[config.mk]
export PLATFORM = asap7
export DESIGN_NAME = axis_packetizer_flat
export DESIGN_NICKNAME = d
export VERILOG_FILES = /design/src/rtl/axis_packetizer_if.sv /design/src/rtl/axis_packetizer.sv /design/src/flat_wrapper.sv
export SDC_FILE = /design/constraint.sdc
export NUM_CORES = 1
export LEC_CHECK = 0
export BUFFER_PORTS_ARGS = -buffer_cell BUFx2_ASAP7_75t_R
export CAP_MARGIN = 5
export CORE_ASPECT_RATIO = 0.5
export CORE_UTILIZATION = 64
export CORNER = BC
export CTS_BUF_LIST = BUFx8_ASAP7_75t_R
export CTS_CLUSTER_SIZE = 20
export DETAILED_ROUTE_END_ITERATION = 16
export PLACE_DENSITY = 0.84
export SYNTH_ARGS = -nofsm -noshare
export SYNTH_HDL_FRONTEND = slang
export SYNTH_SLANG_ARGS = --single-unit
[constraint.sdc]
# times in ps, capacitances in fF
create_clock -name clk -period 290 [get_ports clk]
set_input_delay 29 -clock clk [delete_from_list [all_inputs] [get_ports clk]]
set_output_delay 29 -clock clk [all_outputs]
set_load 0.5 [all_outputs]
[src/rtl/axis_packetizer_if.sv]
// AXI4-Stream link bundle used on both sides of axis_packetizer.
// The master drives valid/data/last and the slave drives ready.
// The input side of the packetizer has no framing, so its tlast is ignored.
interface axis_packetizer_if #(
   parameter int DATA_WIDTH = 32
);
   logic                  tvalid;
   logic                  tready;
   logic [DATA_WIDTH-1:0] tdata;
   logic                  tlast;

   modport master (
      output tvalid,
      output tdata,
      output tlast,
      input  tready
   );

   modport slave (
      input  tvalid,
      input  tdata,
      input  tlast,
      output tready
   );
endinterface

[src/rtl/axis_packetizer.sv]
// axis_packetizer: buffers an unframed 32-bit AXI4-Stream in a small
// first-word-fall-through FIFO and frames it into fixed-length packets by
// raising m.tlast every len_reg beats. The framed stream feeds a DMA S2MM port.
//
// Optional feature: define AXIS_PACKETIZER_PAD_EN to pad an open packet with
// zero beats when enable drops and the FIFO runs dry, so the DMA always sees
// whole packets. Without it, a partial packet stays open until enable returns.
//
// Reset is synchronous and active-low (resetn).
module axis_packetizer #(
   parameter int DATA_WIDTH = 32,
   parameter int FIFO_DEPTH = 16,
   parameter int LEN_WIDTH  = 16
) (
   input  logic                 clk,
   input  logic                 resetn,
   input  logic                 enable,
   input  logic [LEN_WIDTH-1:0] packet_len,
   axis_packetizer_if.slave     s,
   axis_packetizer_if.master    m,
   output logic                 busy
);

   localparam int PTR_W = (FIFO_DEPTH > 1) ? $clog2(FIFO_DEPTH) : 1;
   localparam int CNT_W = PTR_W + 1;

   localparam logic [CNT_W-1:0]     CNT_FULL = CNT_W'(FIFO_DEPTH);
   localparam logic [CNT_W-1:0]     CNT_ZERO = '0;
   localparam logic [PTR_W-1:0]     PTR_ONE  = PTR_W'(1);
   localparam logic [LEN_WIDTH-1:0] LEN_ZERO = '0;
   localparam logic [LEN_WIDTH-1:0] LEN_ONE  = LEN_WIDTH'(1);

   typedef enum logic [1:0] {
      ST_IDLE = 2'd0,
      ST_PKT  = 2'd1
`ifdef AXIS_PACKETIZER_PAD_EN
      ,
      ST_PAD  = 2'd2
`endif
   } state_t;

   // ---------------------------------------------------------------------
   // Storage and state registers
   // ---------------------------------------------------------------------
   logic [DATA_WIDTH-1:0] r_mem [FIFO_DEPTH];
   logic [PTR_W-1:0]      r_wr_ptr;
   logic [PTR_W-1:0]      r_rd_ptr;
   logic [CNT_W-1:0]      r_count;       // total occupancy: head + memory
   logic [DATA_WIDTH-1:0] r_head_data;
   logic                  r_head_valid;
   logic                  r_block;       // 1 = input side may not accept
   state_t                r_state;
   logic [LEN_WIDTH-1:0]  r_cnt;
   logic [LEN_WIDTH-1:0]  r_len;

   // ---------------------------------------------------------------------
   // Combinational nets
   // ---------------------------------------------------------------------
   logic                  w_push;
   logic                  w_pop;
   logic                  w_head_load;
   logic [CNT_W-1:0]      w_mem_cnt;
   logic                  w_mem_empty;
   logic                  w_bypass;
   logic                  w_mem_wr;
   logic                  w_mem_rd;
   logic [CNT_W-1:0]      w_count_nxt;

   logic                  w_pad;
   logic                  w_out_valid;
   logic [DATA_WIDTH-1:0] w_out_data;
   logic                  w_out_last;
   logic                  w_out_hs;
   logic [LEN_WIDTH-1:0]  w_cnt_nxt;
   logic [LEN_WIDTH-1:0]  w_len_nxt;
   state_t                w_state_nxt;

   // Input ready depends only on enable and a registered flag, never on m.tready.
   assign s.tready = enable & ~r_block;
   assign w_push   = s.tvalid & s.tready;

   // FIFO steering: decide where a pushed beat lands and whether the head reloads.
   always_comb begin
      // NOTE: every signal assigned in an always_comb gets a default first so
      // no path leaves it unassigned, which would infer a latch.
      w_head_load = 1'b0;
      w_mem_cnt   = CNT_ZERO;
      w_mem_empty = 1'b1;
      w_bypass    = 1'b0;
      w_mem_wr    = 1'b0;
      w_mem_rd    = 1'b0;
      w_count_nxt = r_count;

      // The head register is free when it is empty or being consumed.
      w_head_load = ~r_head_valid | w_pop;
      w_mem_cnt   = r_count - CNT_W'(r_head_valid);
      w_mem_empty = (w_mem_cnt == CNT_ZERO);
      // With nothing queued behind the head, a push goes straight to the head,
      // which gives the one-cycle input-to-output latency.
      w_bypass    = w_push & w_mem_empty & w_head_load;
      w_mem_wr    = w_push & ~w_bypass;
      w_mem_rd    = w_head_load & ~w_mem_empty;
      w_count_nxt = r_count + CNT_W'(w_push) - CNT_W'(w_pop);
   end

   // Framing FSM: output mux, tlast, beat counter, length latch and next state.
   always_comb begin
      w_pad       = 1'b0;
      w_out_valid = 1'b0;
      w_out_data  = '0;
      w_out_last  = 1'b0;
      w_out_hs    = 1'b0;
      w_pop       = 1'b0;
      w_cnt_nxt   = r_cnt;
      w_len_nxt   = r_len;
      w_state_nxt = r_state;

`ifdef AXIS_PACKETIZER_PAD_EN
      w_pad = (r_state == ST_PAD);
`endif

      // Pad beats are zero data; otherwise the FIFO head is presented.
      w_out_valid = w_pad | r_head_valid;
      w_out_data  = w_pad ? '0 : r_head_data;
      w_out_last  = w_out_valid & (r_cnt == (r_len - LEN_ONE));
      w_out_hs    = w_out_valid & m.tready;
      // Pad beats never consume FIFO data.
      w_pop       = w_out_hs & ~w_pad;

      if (w_out_hs) begin
         w_cnt_nxt = w_out_last ? LEN_ZERO : (r_cnt + LEN_ONE);
      end

      // The packet length is only sampled between packets.
      if (r_cnt == LEN_ZERO) begin
         w_len_nxt = (packet_len == LEN_ZERO) ? LEN_ONE : packet_len;
      end

      case (r_state)
         ST_IDLE: begin
            if (w_out_hs & ~w_out_last) begin
               w_state_nxt = ST_PKT;
            end
         end
         ST_PKT: begin
            if (w_out_hs & w_out_last) begin
               w_state_nxt = ST_IDLE;
            end
`ifdef AXIS_PACKETIZER_PAD_EN
            else if (~enable && (r_count == CNT_ZERO)) begin
               // Input stopped and nothing left to send: close the packet with zeros.
               w_state_nxt = ST_PAD;
            end
`endif
         end
`ifdef AXIS_PACKETIZER_PAD_EN
         ST_PAD: begin
            if (w_out_hs & w_out_last) begin
               w_state_nxt = ST_IDLE;
            end
         end
`endif
         default: w_state_nxt = ST_IDLE;
      endcase
   end

   // FIFO memory array: written only, no reset.
   always_ff @(posedge clk) begin
      // NOTE: the data array is deliberately not reset; occupancy and pointers
      // define which entries are live, and a reset here would only cost flops.
      if (w_mem_wr) begin
         r_mem[r_wr_ptr] <= s.tdata;
      end
   end

   // FIFO pointers, occupancy, full flag and registered head.
   always_ff @(posedge clk) begin
      // NOTE: sequential state uses non-blocking assignments so every register
      // samples pre-edge values regardless of statement order.
      if (!resetn) begin
         r_wr_ptr     <= '0;
         r_rd_ptr     <= '0;
         r_count      <= CNT_ZERO;
         r_head_data  <= '0;
         r_head_valid <= 1'b0;
         r_block      <= 1'b1;
      end else begin
         r_count <= w_count_nxt;
         r_block <= (w_count_nxt == CNT_FULL);
         if (w_mem_wr) begin
            r_wr_ptr <= r_wr_ptr + PTR_ONE;
         end
         if (w_mem_rd) begin
            r_rd_ptr <= r_rd_ptr + PTR_ONE;
         end
         if (w_head_load) begin
            if (w_mem_rd) begin
               r_head_data  <= r_mem[r_rd_ptr];
               r_head_valid <= 1'b1;
            end else if (w_bypass) begin
               r_head_data  <= s.tdata;
               r_head_valid <= 1'b1;
            end else begin
               r_head_valid <= 1'b0;
            end
         end
      end
   end

   // Framing state register, beat counter and latched packet length.
   always_ff @(posedge clk) begin
      if (!resetn) begin
         r_state <= ST_IDLE;
         r_cnt   <= LEN_ZERO;
         r_len   <= LEN_ONE;
      end else begin
         r_state <= w_state_nxt;
         r_cnt   <= w_cnt_nxt;
         r_len   <= w_len_nxt;
      end
   end

   assign m.tvalid = w_out_valid;
   assign m.tdata  = w_out_data;
   assign m.tlast  = w_out_last;
   assign busy     = (r_state != ST_IDLE) | (r_count != CNT_ZERO);

endmodule

[src/flat_wrapper.sv]
// flat-port wrapper written by rule: the top's interface ports become plain ports
module axis_packetizer_flat 
#(
   parameter int DATA_WIDTH = 32,
   parameter int FIFO_DEPTH = 16,
   parameter int LEN_WIDTH  = 16
)
  (clk, resetn, enable, packet_len, busy, s_tvalid, s_tdata, s_tlast, s_tready, m_tvalid, m_tdata, m_tlast, m_tready);
  axis_packetizer_if #(.DATA_WIDTH(DATA_WIDTH)) s_i ();
  axis_packetizer_if #(.DATA_WIDTH(DATA_WIDTH)) m_i ();
  input  logic clk;
  input  logic resetn;
  input  logic enable;
  input  logic [LEN_WIDTH-1:0] packet_len;
  output logic busy;
  input wire logic [$bits(s_i.tvalid)-1:0] s_tvalid;
  input wire logic [$bits(s_i.tdata)-1:0] s_tdata;
  input wire logic [$bits(s_i.tlast)-1:0] s_tlast;
  output wire logic [$bits(s_i.tready)-1:0] s_tready;
  output wire logic [$bits(m_i.tvalid)-1:0] m_tvalid;
  output wire logic [$bits(m_i.tdata)-1:0] m_tdata;
  output wire logic [$bits(m_i.tlast)-1:0] m_tlast;
  input wire logic [$bits(m_i.tready)-1:0] m_tready;
  assign s_i.tvalid = s_tvalid;
  assign s_i.tdata = s_tdata;
  assign s_i.tlast = s_tlast;
  assign s_tready = s_i.tready;
  assign m_tvalid = m_i.tvalid;
  assign m_tdata = m_i.tdata;
  assign m_tlast = m_i.tlast;
  assign m_i.tready = m_tready;
  axis_packetizer #(.DATA_WIDTH(DATA_WIDTH), .FIFO_DEPTH(FIFO_DEPTH), .LEN_WIDTH(LEN_WIDTH)) u_core (.clk(clk), .resetn(resetn), .enable(enable), .packet_len(packet_len), .s(s_i), .m(m_i), .busy(busy));
endmodule
## Yosys cells after proc, flatten, opt, wreduce, memory -nomap -nowiden

Memories as Yosys holds them, arrays and structs flattened. A register that Yosys moved wholly into a read port is not among the register bits.
Cells that the tools add are included.

| storage, ports and cells | value |
|---|---|
| RAM bits | 512 |
| flip-flop bits (word level) | 81 |
| word-level logic and storage cells | 61 |
| memories kept | 1 |

| operators by class | value |
|---|---|
| muxes and demuxes | 13 |
| eq/ne operators | 5 |
| bitwise gates (word level) | 17 |
| add/sub/neg operators | 7 |
| reductions and logical operators | 9 |

Memories:

| name | depth | width | read ports | clocked after Yosys merged registers in | write ports | RTL line | text |
|---|---|---|---|---|---|---|---|
| u_core.r_mem | 16 | 32 | 1 | 1 | 1 | axis_packetizer.sv:45 | `logic [DATA_WIDTH-1:0] r_mem [FIFO_DEPTH];` |

Operators with widths:

| cell | number |
|---|---|
| $mux W32 | 2 |
| $logic_not A16 Y1 | 2 |
| $mux W16 | 2 |
| $add A16 B1 Y16 const B | 1 |
| $eq A16 B16 Y1 | 1 |
| $sub A16 B1 Y16 const B | 1 |
| $and A1 B1 Y1 | 10 |
| $sub A5 B1 Y5 | 2 |
| $add A4 B1 Y4 const B | 2 |
| $mux W4 | 2 |
| $add A5 B1 Y5 | 1 |
| $eq A5 B5 Y1 const B | 1 |
| $logic_not A5 Y1 | 1 |
| $not A1 Y1 | 5 |
| $reduce_bool A5 Y1 | 1 |
| $mux W1 | 4 |
| $mux W2 | 2 |
| $ne A2 B1 Y1 const B | 2 |
| $pmux W2 S2 | 1 |
| $reduce_and A2 Y1 | 2 |
| $reduce_bool A2 Y1 | 2 |
| $eq A2 B1 Y1 const B | 1 |
| $logic_not A2 Y1 | 1 |
| $or A1 B1 Y1 | 2 |

## Longest topological paths before layout

Gate-level depths: netlist of run 1.

| depth | value |
|---|---|
| word-level depth | 9 |
| gate-level depth with buffers | 11 |
| depth with buffers taken out | 11 |

## Worst setup path after synthesis of run 1

Ideal clock, no wire load.

| path | value |
|---|---|
| path type | flip-flop to flip-flop |
| start point | reg u_core.r_count[1] |
| end point | mem u_core.r_mem[13][13] |
| stages on the path, launching flop included | 12 |
| data arrival time | 256.6 ps |
| path slack | 18.4 ps |
| setup time | 15.1 ps |
| cell sequence | DFFHQNx1 > BUFx2 > AND4x1 > AND4x1 > BUFx3 > OR3x1 > OR2x2 > OR3x1 > BUFx3 > BUFx4f > NAND2x1 > OA21x2 |

| on the way | value |
|---|---|
| cells in the longest elaborated chain, start to end | 8 |

Ends and longest elaborated chain:

| what | RTL line | text |
|---|---|---|
| start: declaration | axis_packetizer.sv:48 | `logic [CNT_W-1:0] r_count;` |
| start signal: assignment | axis_packetizer.sv:188 | `r_count <= w_count_nxt;` |
| $sub A5 B1 Y5 | axis_packetizer.sv:96 | `w_mem_cnt = r_count - CNT_W'(r_head_valid);` |
| $logic_not A5 Y1 | axis_packetizer.sv:97 | `w_mem_empty = (w_mem_cnt == CNT_ZERO);` |
| $and A1 B1 Y1 (2 in series) | axis_packetizer.sv:100 | `w_bypass = w_push & w_mem_empty & w_head_load;` |
| $not A1 Y1 | axis_packetizer.sv:101 | `w_mem_wr = w_push & ~w_bypass;` |
| $and A1 B1 Y1 | axis_packetizer.sv:101 |  |
| $mux W1 | axis_packetizer.sv:171 | `if (w_mem_wr) begin` |
| $mux W1 (implied by the code) | axis_packetizer.sv:172 | `r_mem[r_wr_ptr] <= s.tdata;` |
| end: declaration | axis_packetizer.sv:45 |  |

No other way between the ends.

## Final worst setup path of run 1

| path | value |
|---|---|
| start point | reg u_core.r_len[2] |
| end point | out m_tlast |

| on the way | value |
|---|---|
| cells in the longest elaborated chain, start to end | 3 |

Ends and longest elaborated chain:

| what | RTL line | text |
|---|---|---|
| start: declaration | axis_packetizer.sv:54 | `logic [LEN_WIDTH-1:0] r_len;` |
| start signal: assignment | axis_packetizer.sv:219 | `r_len <= w_len_nxt;` |
| $sub A16 B1 Y16 | axis_packetizer.sv:125 | `w_out_last = w_out_valid & (r_cnt == (r_len - LEN_ONE));` |
| $eq A16 B16 Y1 | axis_packetizer.sv:125 |  |
| $and A1 B1 Y1 | axis_packetizer.sv:125 |  |
| end: declaration | flat_wrapper.sv:22 | `output wire logic [$bits(m_i.tlast)-1:0] m_tlast;` |

No other way between the ends.

==> metrics, run 1 <==
status=finished, violations left; failing checks=setup timing; Synth warnings=1; clk_skew=just over 5 ps; DRC violations left=0; worst skew pair latency=69 ps; Area Growth Syn to Fin=6.15%; top post-synthesis cells by count=DFFHQNx1, AO21x1, NOR2x1; Layout Utilization=between 60 and 70%; ys async rst share=0%; FF+latch count, synth=approximately 600; first-pass GRT wire length=roughly 13 mm; Sinks on Clock Net=596; Routed wire per std cell=approximately 2.4 um; Final ANT Viol Nets=0; Cells on Worst Hold Path=3; Crit Path Class=register to output pin; post-synthesis xor/xnor area fraction=around 1.3%; share of post-route cells with drive strength above 1=28.9%; final-layout fill cell count=~3000; Startpoint Class=register; DIE AREA=around 740 um2; Final setup viols=4; fin nets=roughly 3400; total CTS buffers=about 60; min Tclk post-route=~320 ps; Pwr Total=9.93 mW; Starting DRT DRC Count=about 810; Slew Limit Fails=0; max_slew headroom=~29%; Post-DP HPWL=5.45 mm; CTS root buffer=BUFx8; RSZ-0062 raised after global routing=true; via count of the first global-routing pass=approximately 25000; Worst Setup End Kind=output pin; Cell Area, Synth=406 um2; First-pass DRT Iterations=4; Starting Density=~65%; Cell Pwr Density=around 23000 nW/um2; routed wire length=8.46 mm; reg2reg end=u_core.m.tdata[5]$_SDFFE_PN0P_; Peak VDD IR=around 9.4 mV; Fin. Hold Viols=0; Worst EP arrival=about 290 ps; M3 usage in global routing=between 20 and 30%; # diodes=0; simple logic cell fraction of the synthesized area=around a quarter; Buffers on Ports=88; Mapped Cells=3224; LEAKAGE=slightly below 300 nW; r2r setup slk=-17 ps; Top FF cell, synth=DFFHQNx1; Mean Syn Cell Area=between 0.1 and 0.15 um2; Worst Hold Class=input port to register; top post-synthesis cells by area=DFFHQNx1, AO21x1, NOR2x1; post-synth top area share=approximately 43%; syn nets=roughly 3300; layer with the highest usage=M2; post-synth cell types=32; clock slew at reported path FFs=around 14 ps; fin area=~430 um2; H-tree Lvls=2; max-cap violation count=0; largest net degree at the start of global routing=around 90; M2 usage in global routing=roughly a third; worst slew pin tran=226 ps; sink of the worst hold path=u_core.r_mem[0][16]$_DFFE_PP_; cell count of the worst reg-to-reg path=7; Worst Min Path Start=s_tdata[16]; Remaining Overflow, GRT=0; site row count=65; count leader, synth=DFFHQNx1; CTS tree=done; grt M4 use=~3.6%; post-synthesis compound-gate area fraction=around 24%; GPL Wtd Cong=~0.59; vias post-DR=around 28000; fin crit share=110%; adder-cell share of the synthesized area=less than 1%; Yosys top cell by area=DFFHQNx1; critical path fanouts, max=5; Setup WS post-layout=-28.7 ps; largest family of logic cells by synthesized area=compound AO/OA/AOI/OAI gates; Max Root-Sink Buffers=3; DP Area=around 400 um2; Die Width=approximately 38 um; register area share after synthesis=a little over two fifths; dpl ws=roughly 7.0 ps; Core Box Area=between 600 and 700 um2; chip height=just under 20 um; io pins=90; fmax=between 3000 and 4000 MHz; CP required=261 ps; DR vias/cell=around 8.1; overall routing resource usage=around 13%
-- final cells by class --
cell class | instances | area (um2) | share of cell area (%)
Inverter | 280 | 12.3 | 2.85
Sequential cell | 596 | 174 | 40.4
Timing Repair Buffer | 294 | 26.4 | 6.13
Multi-Input combinational cell | 2078 | 200 | 46.4
Clock inverter | 34 | 1.59 | 0.369
Clock buffer | 67 | 11.7 | 2.72
Tap cell | 163 | 4.75 | 1.10
-- worst max-delay path, cell delays in order (launching register included) --
cell	delay, ps
DFFHQNx1	41
AND4x2	31
BUFx6f	15
AND5x2	29
XNOR2x2	26
OR2x2	16
OR5x1	37
NOR2x1	11
BUFx3	14
-- cells in the final DEF, fill, tap and decap left out, types with 2 or more instances in the layout --
cell	count
AO21x1	450
AND2x2	32
BUFx8	67
AND4x2	6
OAI21x1	41
BUFx3	90
AND3x1	63
XNOR2x2	21
DFFHQNx3	2
INVx2	4
OR3x1	94
BUFx2	154
NOR3x1	2
OR2x2	46
OR3x4	2
OR4x2	2
OR4x1	9
OA211x2	260
NOR2x2	11
AOI21x1	3
XOR2x2	12
INVx1	309
NOR2x1	389
OR3x2	3
BUFx6f	50
OR5x1	7
DFFHQNx1	593
AO222x2	12
AO22x1	20
AND4x1	7
AND5x1	4
NAND2x1	389
OA21x2	189
-- worst max path at each step --
stage / startpoint / to / slack [ps] / depth (start not counted)
3_5_place_dp: u_core.m.tvalid$_SDFFE_PN0P_ / u_core.r_mem[13][22]$_DFFE_PP_ / 7 / 8
2_1_floorplan: u_core.r_count[1]$_SDFF_PN0_ / u_core.r_mem[13][13]$_DFFE_PP_ / 18 / 11
6_report: u_core.r_len[2]$_SDFFE_PN0P_ / m_tlast / -29 / 8
5_1_grt: u_core.r_len[2]$_SDFFE_PN0P_ / m_tlast / -37 / 8
3_3_place_gp: u_core.m.tvalid$_SDFFE_PN0P_ / u_core.r_mem[13][22]$_DFFE_PP_ / 9 / 8
4_1_cts: u_core.r_len[2]$_SDFFE_PN0P_ / m_tlast / -32 / 8
-- through the flow --
| stage | cells | TNS [ps] | hold WS, ps |
|---|---|---|---|
| after floorplan | 3224 | 0 | 32.6 |
| after global placement | 3334 | 0 | 44.4 |
| after detailed placement | 3334 | 0 | 44.5 |
| after CTS | 3505 | -32.3 | 0.0693 |
| after global routing | 3512 | -36.8 | 0.631 |
| final | 3512 | -61.8 | 5.13 |
-- cells by family (layout without fill, tap and decap cells) --
kind of cell | after synthesis | after routing
AND/OR/NAND/NOR | 1068 | 1068
flip-flops | 596 | 596
adder cells (fa/ha/maj) | 1 | 1
buffers and inverters | 550 | 675
XOR/XNOR | 33 | 33
AO/OA/AOI/OAI | 976 | 976
-- timing repair --
| item | 4_1_cts | 5_1_grt |
|---|---|---|
| resized for setup | 3 | 1 |
| pin swaps | 6 | 4 |
| setup buffers | 4 | 6 |
| hold endpoints to repair | 530 | 1 |
| hold buffers | 66 | 1 |
| endpoints found under the setup margin | 1 | 25 |
-- routing by layer --
| metal | wire length (um) | up-vias |
|---|---|---|
| M1 | - | 10900 |
| M2 | 3180 | 15400 |
| M3 | 3810 | 1987 |
| M4 | 1320 | 189 |
| M5 | 141 | 2 |
| M6 | 3 | 0 |
| M7 | 0 | - |
-- flip-flops by register name, summed over array words and instances, names as in the netlist, named ones only --
signal,flops
u_core.r_cnt,16
u_core.r_mem,512
u_core.r_count,5
u_core.r_block,1
u_core.m.tvalid,1
u_core.r_state,1
u_core.r_wr_ptr,4
u_core.m.tdata,32
u_core.r_rd_ptr,4
u_core.r_len,16
-- power breakdown --
group	leakage (nW)	switching (mW)	internal, mW
logic	206	1.80	2.05
clock network	10.9	1.07	1.07
registers	78.9	0.243	3.70
total	296	3.11	6.82
Power figures use the tool's default switching activity.
==> run 2: changes to the inputs <==
- clock period: 290 -> 310 ps (I/O delays scaled with it)
==> metrics, run 2 (synthesis results as in run 1) <==
status=finished, violations left; failing checks=setup timing; Remaining Overflow, GRT=0; fin crit share=104%; total CTS buffers=59; CP required=around 280 ps; Worst Hold Class=input port to register; share of post-route cells with drive strength above 1=around 28%; first-pass GRT wire length=~13 mm; worst skew pair latency=around 70 ps; min Tclk post-route=323 ps; # diodes=0; Final Non-Filler Cells=3478; commonest non-fill, non-tap cell in the layout=DFFHQNx1; wire length on M2=3.14 mm; Pwr Total=~9.2 mW; Worst R2R Start=u_core.r_count[2]$_SDFF_PN0_; via count of the first global-routing pass=approximately 25000; H-tree Lvls=2; RSZ-0062 raised after global routing=true; max FFs per register=~510; Routed wire per std cell=around 2.4 um; Slew Limit Fails=0; r2r setup slk=roughly 14 ps; Starting DRT DRC Count=838; First-pass DRT Iterations=4; Setup WS post-layout=-12.7 ps; Worst Setup End Kind=output pin; wire length on M3=between 3 and 4 mm; Sinks on Clock Net=slightly below 600; max_slew headroom=53.0%; multi-input combinational cell area=about 200 um2; Die Width=around 38 um; commonest non-fill, non-tap cells in the layout=DFFHQNx1, AO21x1, NAND2x1, NOR2x1, INVx1; Post-DP HPWL=approximately 5.3 mm; DIE AREA=roughly 740 um2; chip height=approximately 20 um; clock slew at reported path FFs=about 14 ps; Startpoint Class=register; fmax=just over 3000 MHz; Core Box Area=between 600 and 700 um2; GPL Wtd Cong=0.583; Area Growth Syn to Fin=5.47%; Cell Pwr Density=around 22000 nW/um2; routed wire length=8.39 mm; Peak VDD IR=a little under 9 mV; DP Cell Count=3300; Seq. cell area=between 150 and 200 um2; overall routing resource usage=a little over an eighth; Reg with most FFs=u_core.r_mem; fin nets=between 3000 and 4000; sink of the worst hold path=u_core.r_mem[14][15]$_DFFE_PP_; CTS tree=done; Starting Density=between 60% and 70%; Worst Min Path Start=s_tdata[15]; reg2reg end=u_core.r_mem[4][23]$_DFFE_PP_; M4 wire len=between 1 and 1.5 mm; DRC violations left=0; Max Root-Sink Buffers=3; LEAKAGE=292 nW; final-layout fill cell count=2973; clk_skew=4.88 ps; critical path fanouts, max=7; Worst EP arrival=292 ps; io pins=90; worst slew pin tran=approximately 150 ps; largest net degree at the start of global routing=97; Final ANT Viol Nets=0; Top Layer Used=M5; vias post-DR=approximately 28000; cell count of the worst reg-to-reg path=7; CTS root buffer=BUFx8; max-cap violation count=0; Crit Path Class=register to output pin; Fin. Hold Viols=0; site row count=65; Final setup viols=1; DR vias/cell=8.06; Cells on Worst Hold Path=3; Layout Utilization=approximately two thirds; Buffers on Ports=slightly below 90
run 2: cell count changes in the layout (fill, tap and decap cells not counted), sizes merged:
cell and delta:
BUF -36, INV +2
run 2: timing repair:
action                     in CTS  in global routing
resized for setup               2                  3
setup endpoints to repair       1                  1
setup buffers                   3                  7
hold endpoints to repair      504                  0
hold buffers                   65                  0
gates cloned                    0                  0
pin swaps                       3                  4
run 2: worst max path at each step:
stage,startpoint,end,slack [ps],cells after the start
global route,u_core.r_len[2]$_SDFFE_PN0P_,m_tlast,-21,7
global placement,u_core.m.tvalid$_SDFFE_PN0P_,u_core.r_mem[13][25]$_DFFE_PP_,22,8
finish,u_core.r_len[2]$_SDFFE_PN0P_,m_tlast,-13,7
detailed placement,u_core.r_count[2]$_SDFF_PN0_,u_core.r_mem[4][25]$_DFFE_PP_,21,7
floorplan,u_core.r_count[1]$_SDFF_PN0_,u_core.r_mem[13][13]$_DFFE_PP_,38,11
CTS,u_core.r_len[0]$_SDFFE_PN1P_,m_tlast,-23,8
run 2: worst max-delay path: stages (launching register included):
cell	delay, ps
DFFHQNx1	47
AND4x2	39
AND5x2	32
XNOR2x2	26
OR2x2	16
OR5x1	35
NOR2x1	10
BUFx3	14
run 2: area by class of cell:
class / count / share of cell area [%]
Timing Repair Buffer: 258 / 5.49
Clock buffer: 67 / 2.74
Sequential cell: 596 / 40.6
Tap cell: 163 / 1.11
Inverter: 280 / 2.87
Multi-Input combinational cell: 2078 / 46.7
Clock inverter: 36 / 0.395
run 2: through the flow:
step                      cell area [um2]  setup TNS (ps)  setup slack, ps  hold WS [ps]
final                                 428           -12.7            -12.7          4.97
after global routing                  428           -20.6            -20.6          1.91
after CTS                             427           -23.5            -23.5         0.341
after detailed placement              409               0             20.9          44.5
after global placement                409               0             21.9          44.5
after floorplan                       406               0             38.4          34.6
run 2: metal layers:
layer  GRT usage (%)  vias up
M4              3.70      185
M5              1.72        0
M6                 0        0
M2              34.3    15100
M1                 -    10800
M7                 0        -
M3              25.2     1994
run 2: power breakdown:
| part | total [mW] | internal, mW | switching (mW) | leakage [nW] |
|---|---|---|---|---|
| clock | 2.01 | 1.00 | 1.01 | 10.9 |
| combinational | 3.53 | 1.89 | 1.64 | 202 |
| sequential | 3.70 | 3.46 | 0.239 | 79.0 |
| total | 9.24 | 6.35 | 2.89 | 292 |
==> run 3: changes to the inputs <==
- MAX_ROUTING_LAYER: unset -> M5
==> metrics, run 3 (synthesis results as in run 1) <==
crit path buf inv count=2; critical path fanouts, max=8; clock slew at reported path FFs=approximately 14 ps; clk_skew=between 5 and 6 ps; min Tclk post-route=around 320 ps; CTS tree=done; Peak VDD IR=approximately 9 mV; site row count=65; max_slew headroom=59.2%; final-layout fill cell count=between 3000 and 4000; First-pass DRT Iterations=4; Reg with most FFs=u_core.r_mem; Slew Limit Fails=0; Routed wire per std cell=around 2.4 um; CP max stage delay=roughly 41 ps; io pins=90; CP required=roughly 280 ps; LEAKAGE=292 nW; Worst path top cell family by delay=simple AND/OR/NAND/NOR gates; routed wire length=between 8 and 9 mm; # diodes=0; Worst Setup End Kind=output pin; Fin. Hold Viols=0; max FFs per register=between 500 and 600; Die Width=37.6 um; Pwr Total=approximately 9.3 mW; Sinks on Clock Net=596; first-pass GRT wire length=between 10 and 15 mm; Final ANT Viol Nets=0; Cell Pwr Density=between 20000 and 25000 nW/um2; DIE AREA=~740 um2; GPL Wtd Cong=roughly 0.64; Post-DP HPWL=between 5 and 6 mm; Starting DRT DRC Count=750; DRC violations left=0; worst slew pin tran=131 ps; total CTS buffers=59; Worst Hold Class=input port to register; Layout Utilization=approximately 69%; overall routing resource usage=between 10% and 20%; Buffers on Ports=slightly below 90; fin crit share=102%; crit-path cells=AND4x2 > BUFx6f > AND4x2 > OAI21x1 > AND2x2 > OR5x1 > NOR2x1 > BUFx3; Final setup viols=1; Crit Path Class=register to output pin; Startpoint Class=register; share of post-route cells with drive strength above 1=28.4%; most used cell, CP=AND4x2; Max Root-Sink Buffers=3; Setup WS post-layout=-6.12 ps; Core Box Area=~620 um2; CP max-delay cell=DFFHQNx1; failing checks=setup timing; commonest non-fill, non-tap cells in the layout=DFFHQNx1, AO21x1, NAND2x1, NOR2x1, INVx1; CTS root buffer=BUFx8; H-tree Lvls=2; worst skew pair latency=70 ps; status=finished, violations left; fmax=approximately 3200 MHz; commonest non-fill, non-tap cell in the layout=DFFHQNx1; largest net degree at the start of global routing=97; max-cap violation count=0; Area Growth Syn to Fin=5.58%; fin nets=roughly 3300; vias post-DR=28000; Remaining Overflow, GRT=0; setup tns final=-6.12 ps; via count of the first global-routing pass=~25000; Starting Density=about two thirds; chip height=between 15 and 20 um; DR vias/cell=8.05; RSZ-0062 raised after global routing=true; Worst EP arrival=285 ps
## run 3: timing repair
action,CTS,global route
pin swaps,2,5
endpoints found under the hold margin,491,0
setup buffers,7,3
hold buffers,66,0
endpoints found under the setup margin,1,1
gates resized for setup,3,2
## run 3: layer usage
metal | track usage [%] | wire length [um] | vias to the layer above
M1 | - | - | 10800
M2 | 34.9 | 3180 | 15100
M3 | 25.1 | 3680 | 1974
M4 | 3.88 | 1360 | 180
M5 | 1.70 | 148 | 0
M6 | - | 0 | 0
M7 | - | 0 | -
## run 3: final cells by class
cell class,count,area [um2],share of cell area [%]
multi-input cells,2078,200,46.7
clock inverters,31,1.44,0.337
flip-flops and latches,596,174,40.6
repair buffers,262,23.3,5.44
well taps,163,4.75,1.11
clock buffers,72,12.6,2.94
inverters,280,12.3,2.87
## run 3: metrics by stage
stage | instances | instance area (um2) | hold slack (ps) | setup slack, ps
3_5_place_dp | 3303 | 408 | 44.3 | 23.0
5_1_grt | 3482 | 428 | 1.38 | -15.6
2_1_floorplan | 3224 | 406 | 34.6 | 38.4
6_report | 3482 | 428 | 4.92 | -6.12
4_1_cts | 3479 | 428 | 0.562 | -9.53
3_3_place_gp | 3303 | 408 | 44.4 | 26.4
## run 3: worst paths after layout
path	cells past startpoint	start	to	slack, ps
worst min register to register	2	u_core.r_mem[14][13]$_DFFE_PP_	u_core.r_mem[14][13]$_DFFE_PP_	45
worst min-delay path	3	s_tdata[0]	u_core.r_mem[11][0]$_DFFE_PP_	5
worst max register to register	7	u_core.r_count[2]$_SDFF_PN0_	u_core.r_mem[8][21]$_DFFE_PP_	10
worst max-delay path	8	u_core.r_len[2]$_SDFFE_PN0P_	m_tlast	-6
## run 3: worst register-to-register path: cells and delay by family, from the launching register on
kind | cells | stage delay (ps)
and+or+nand+nor | 5 | 192
DFF | 1 | 50
buffers and inverters | 1 | 34
AOI/OAI and AO/OA | 1 | 14
## run 3: power by group
part,leakage (nW),switching (mW),internal [mW]
registers,78.9,0.234,3.46
logic,202,1.66,1.88
clock network,11.6,1.01,1.07
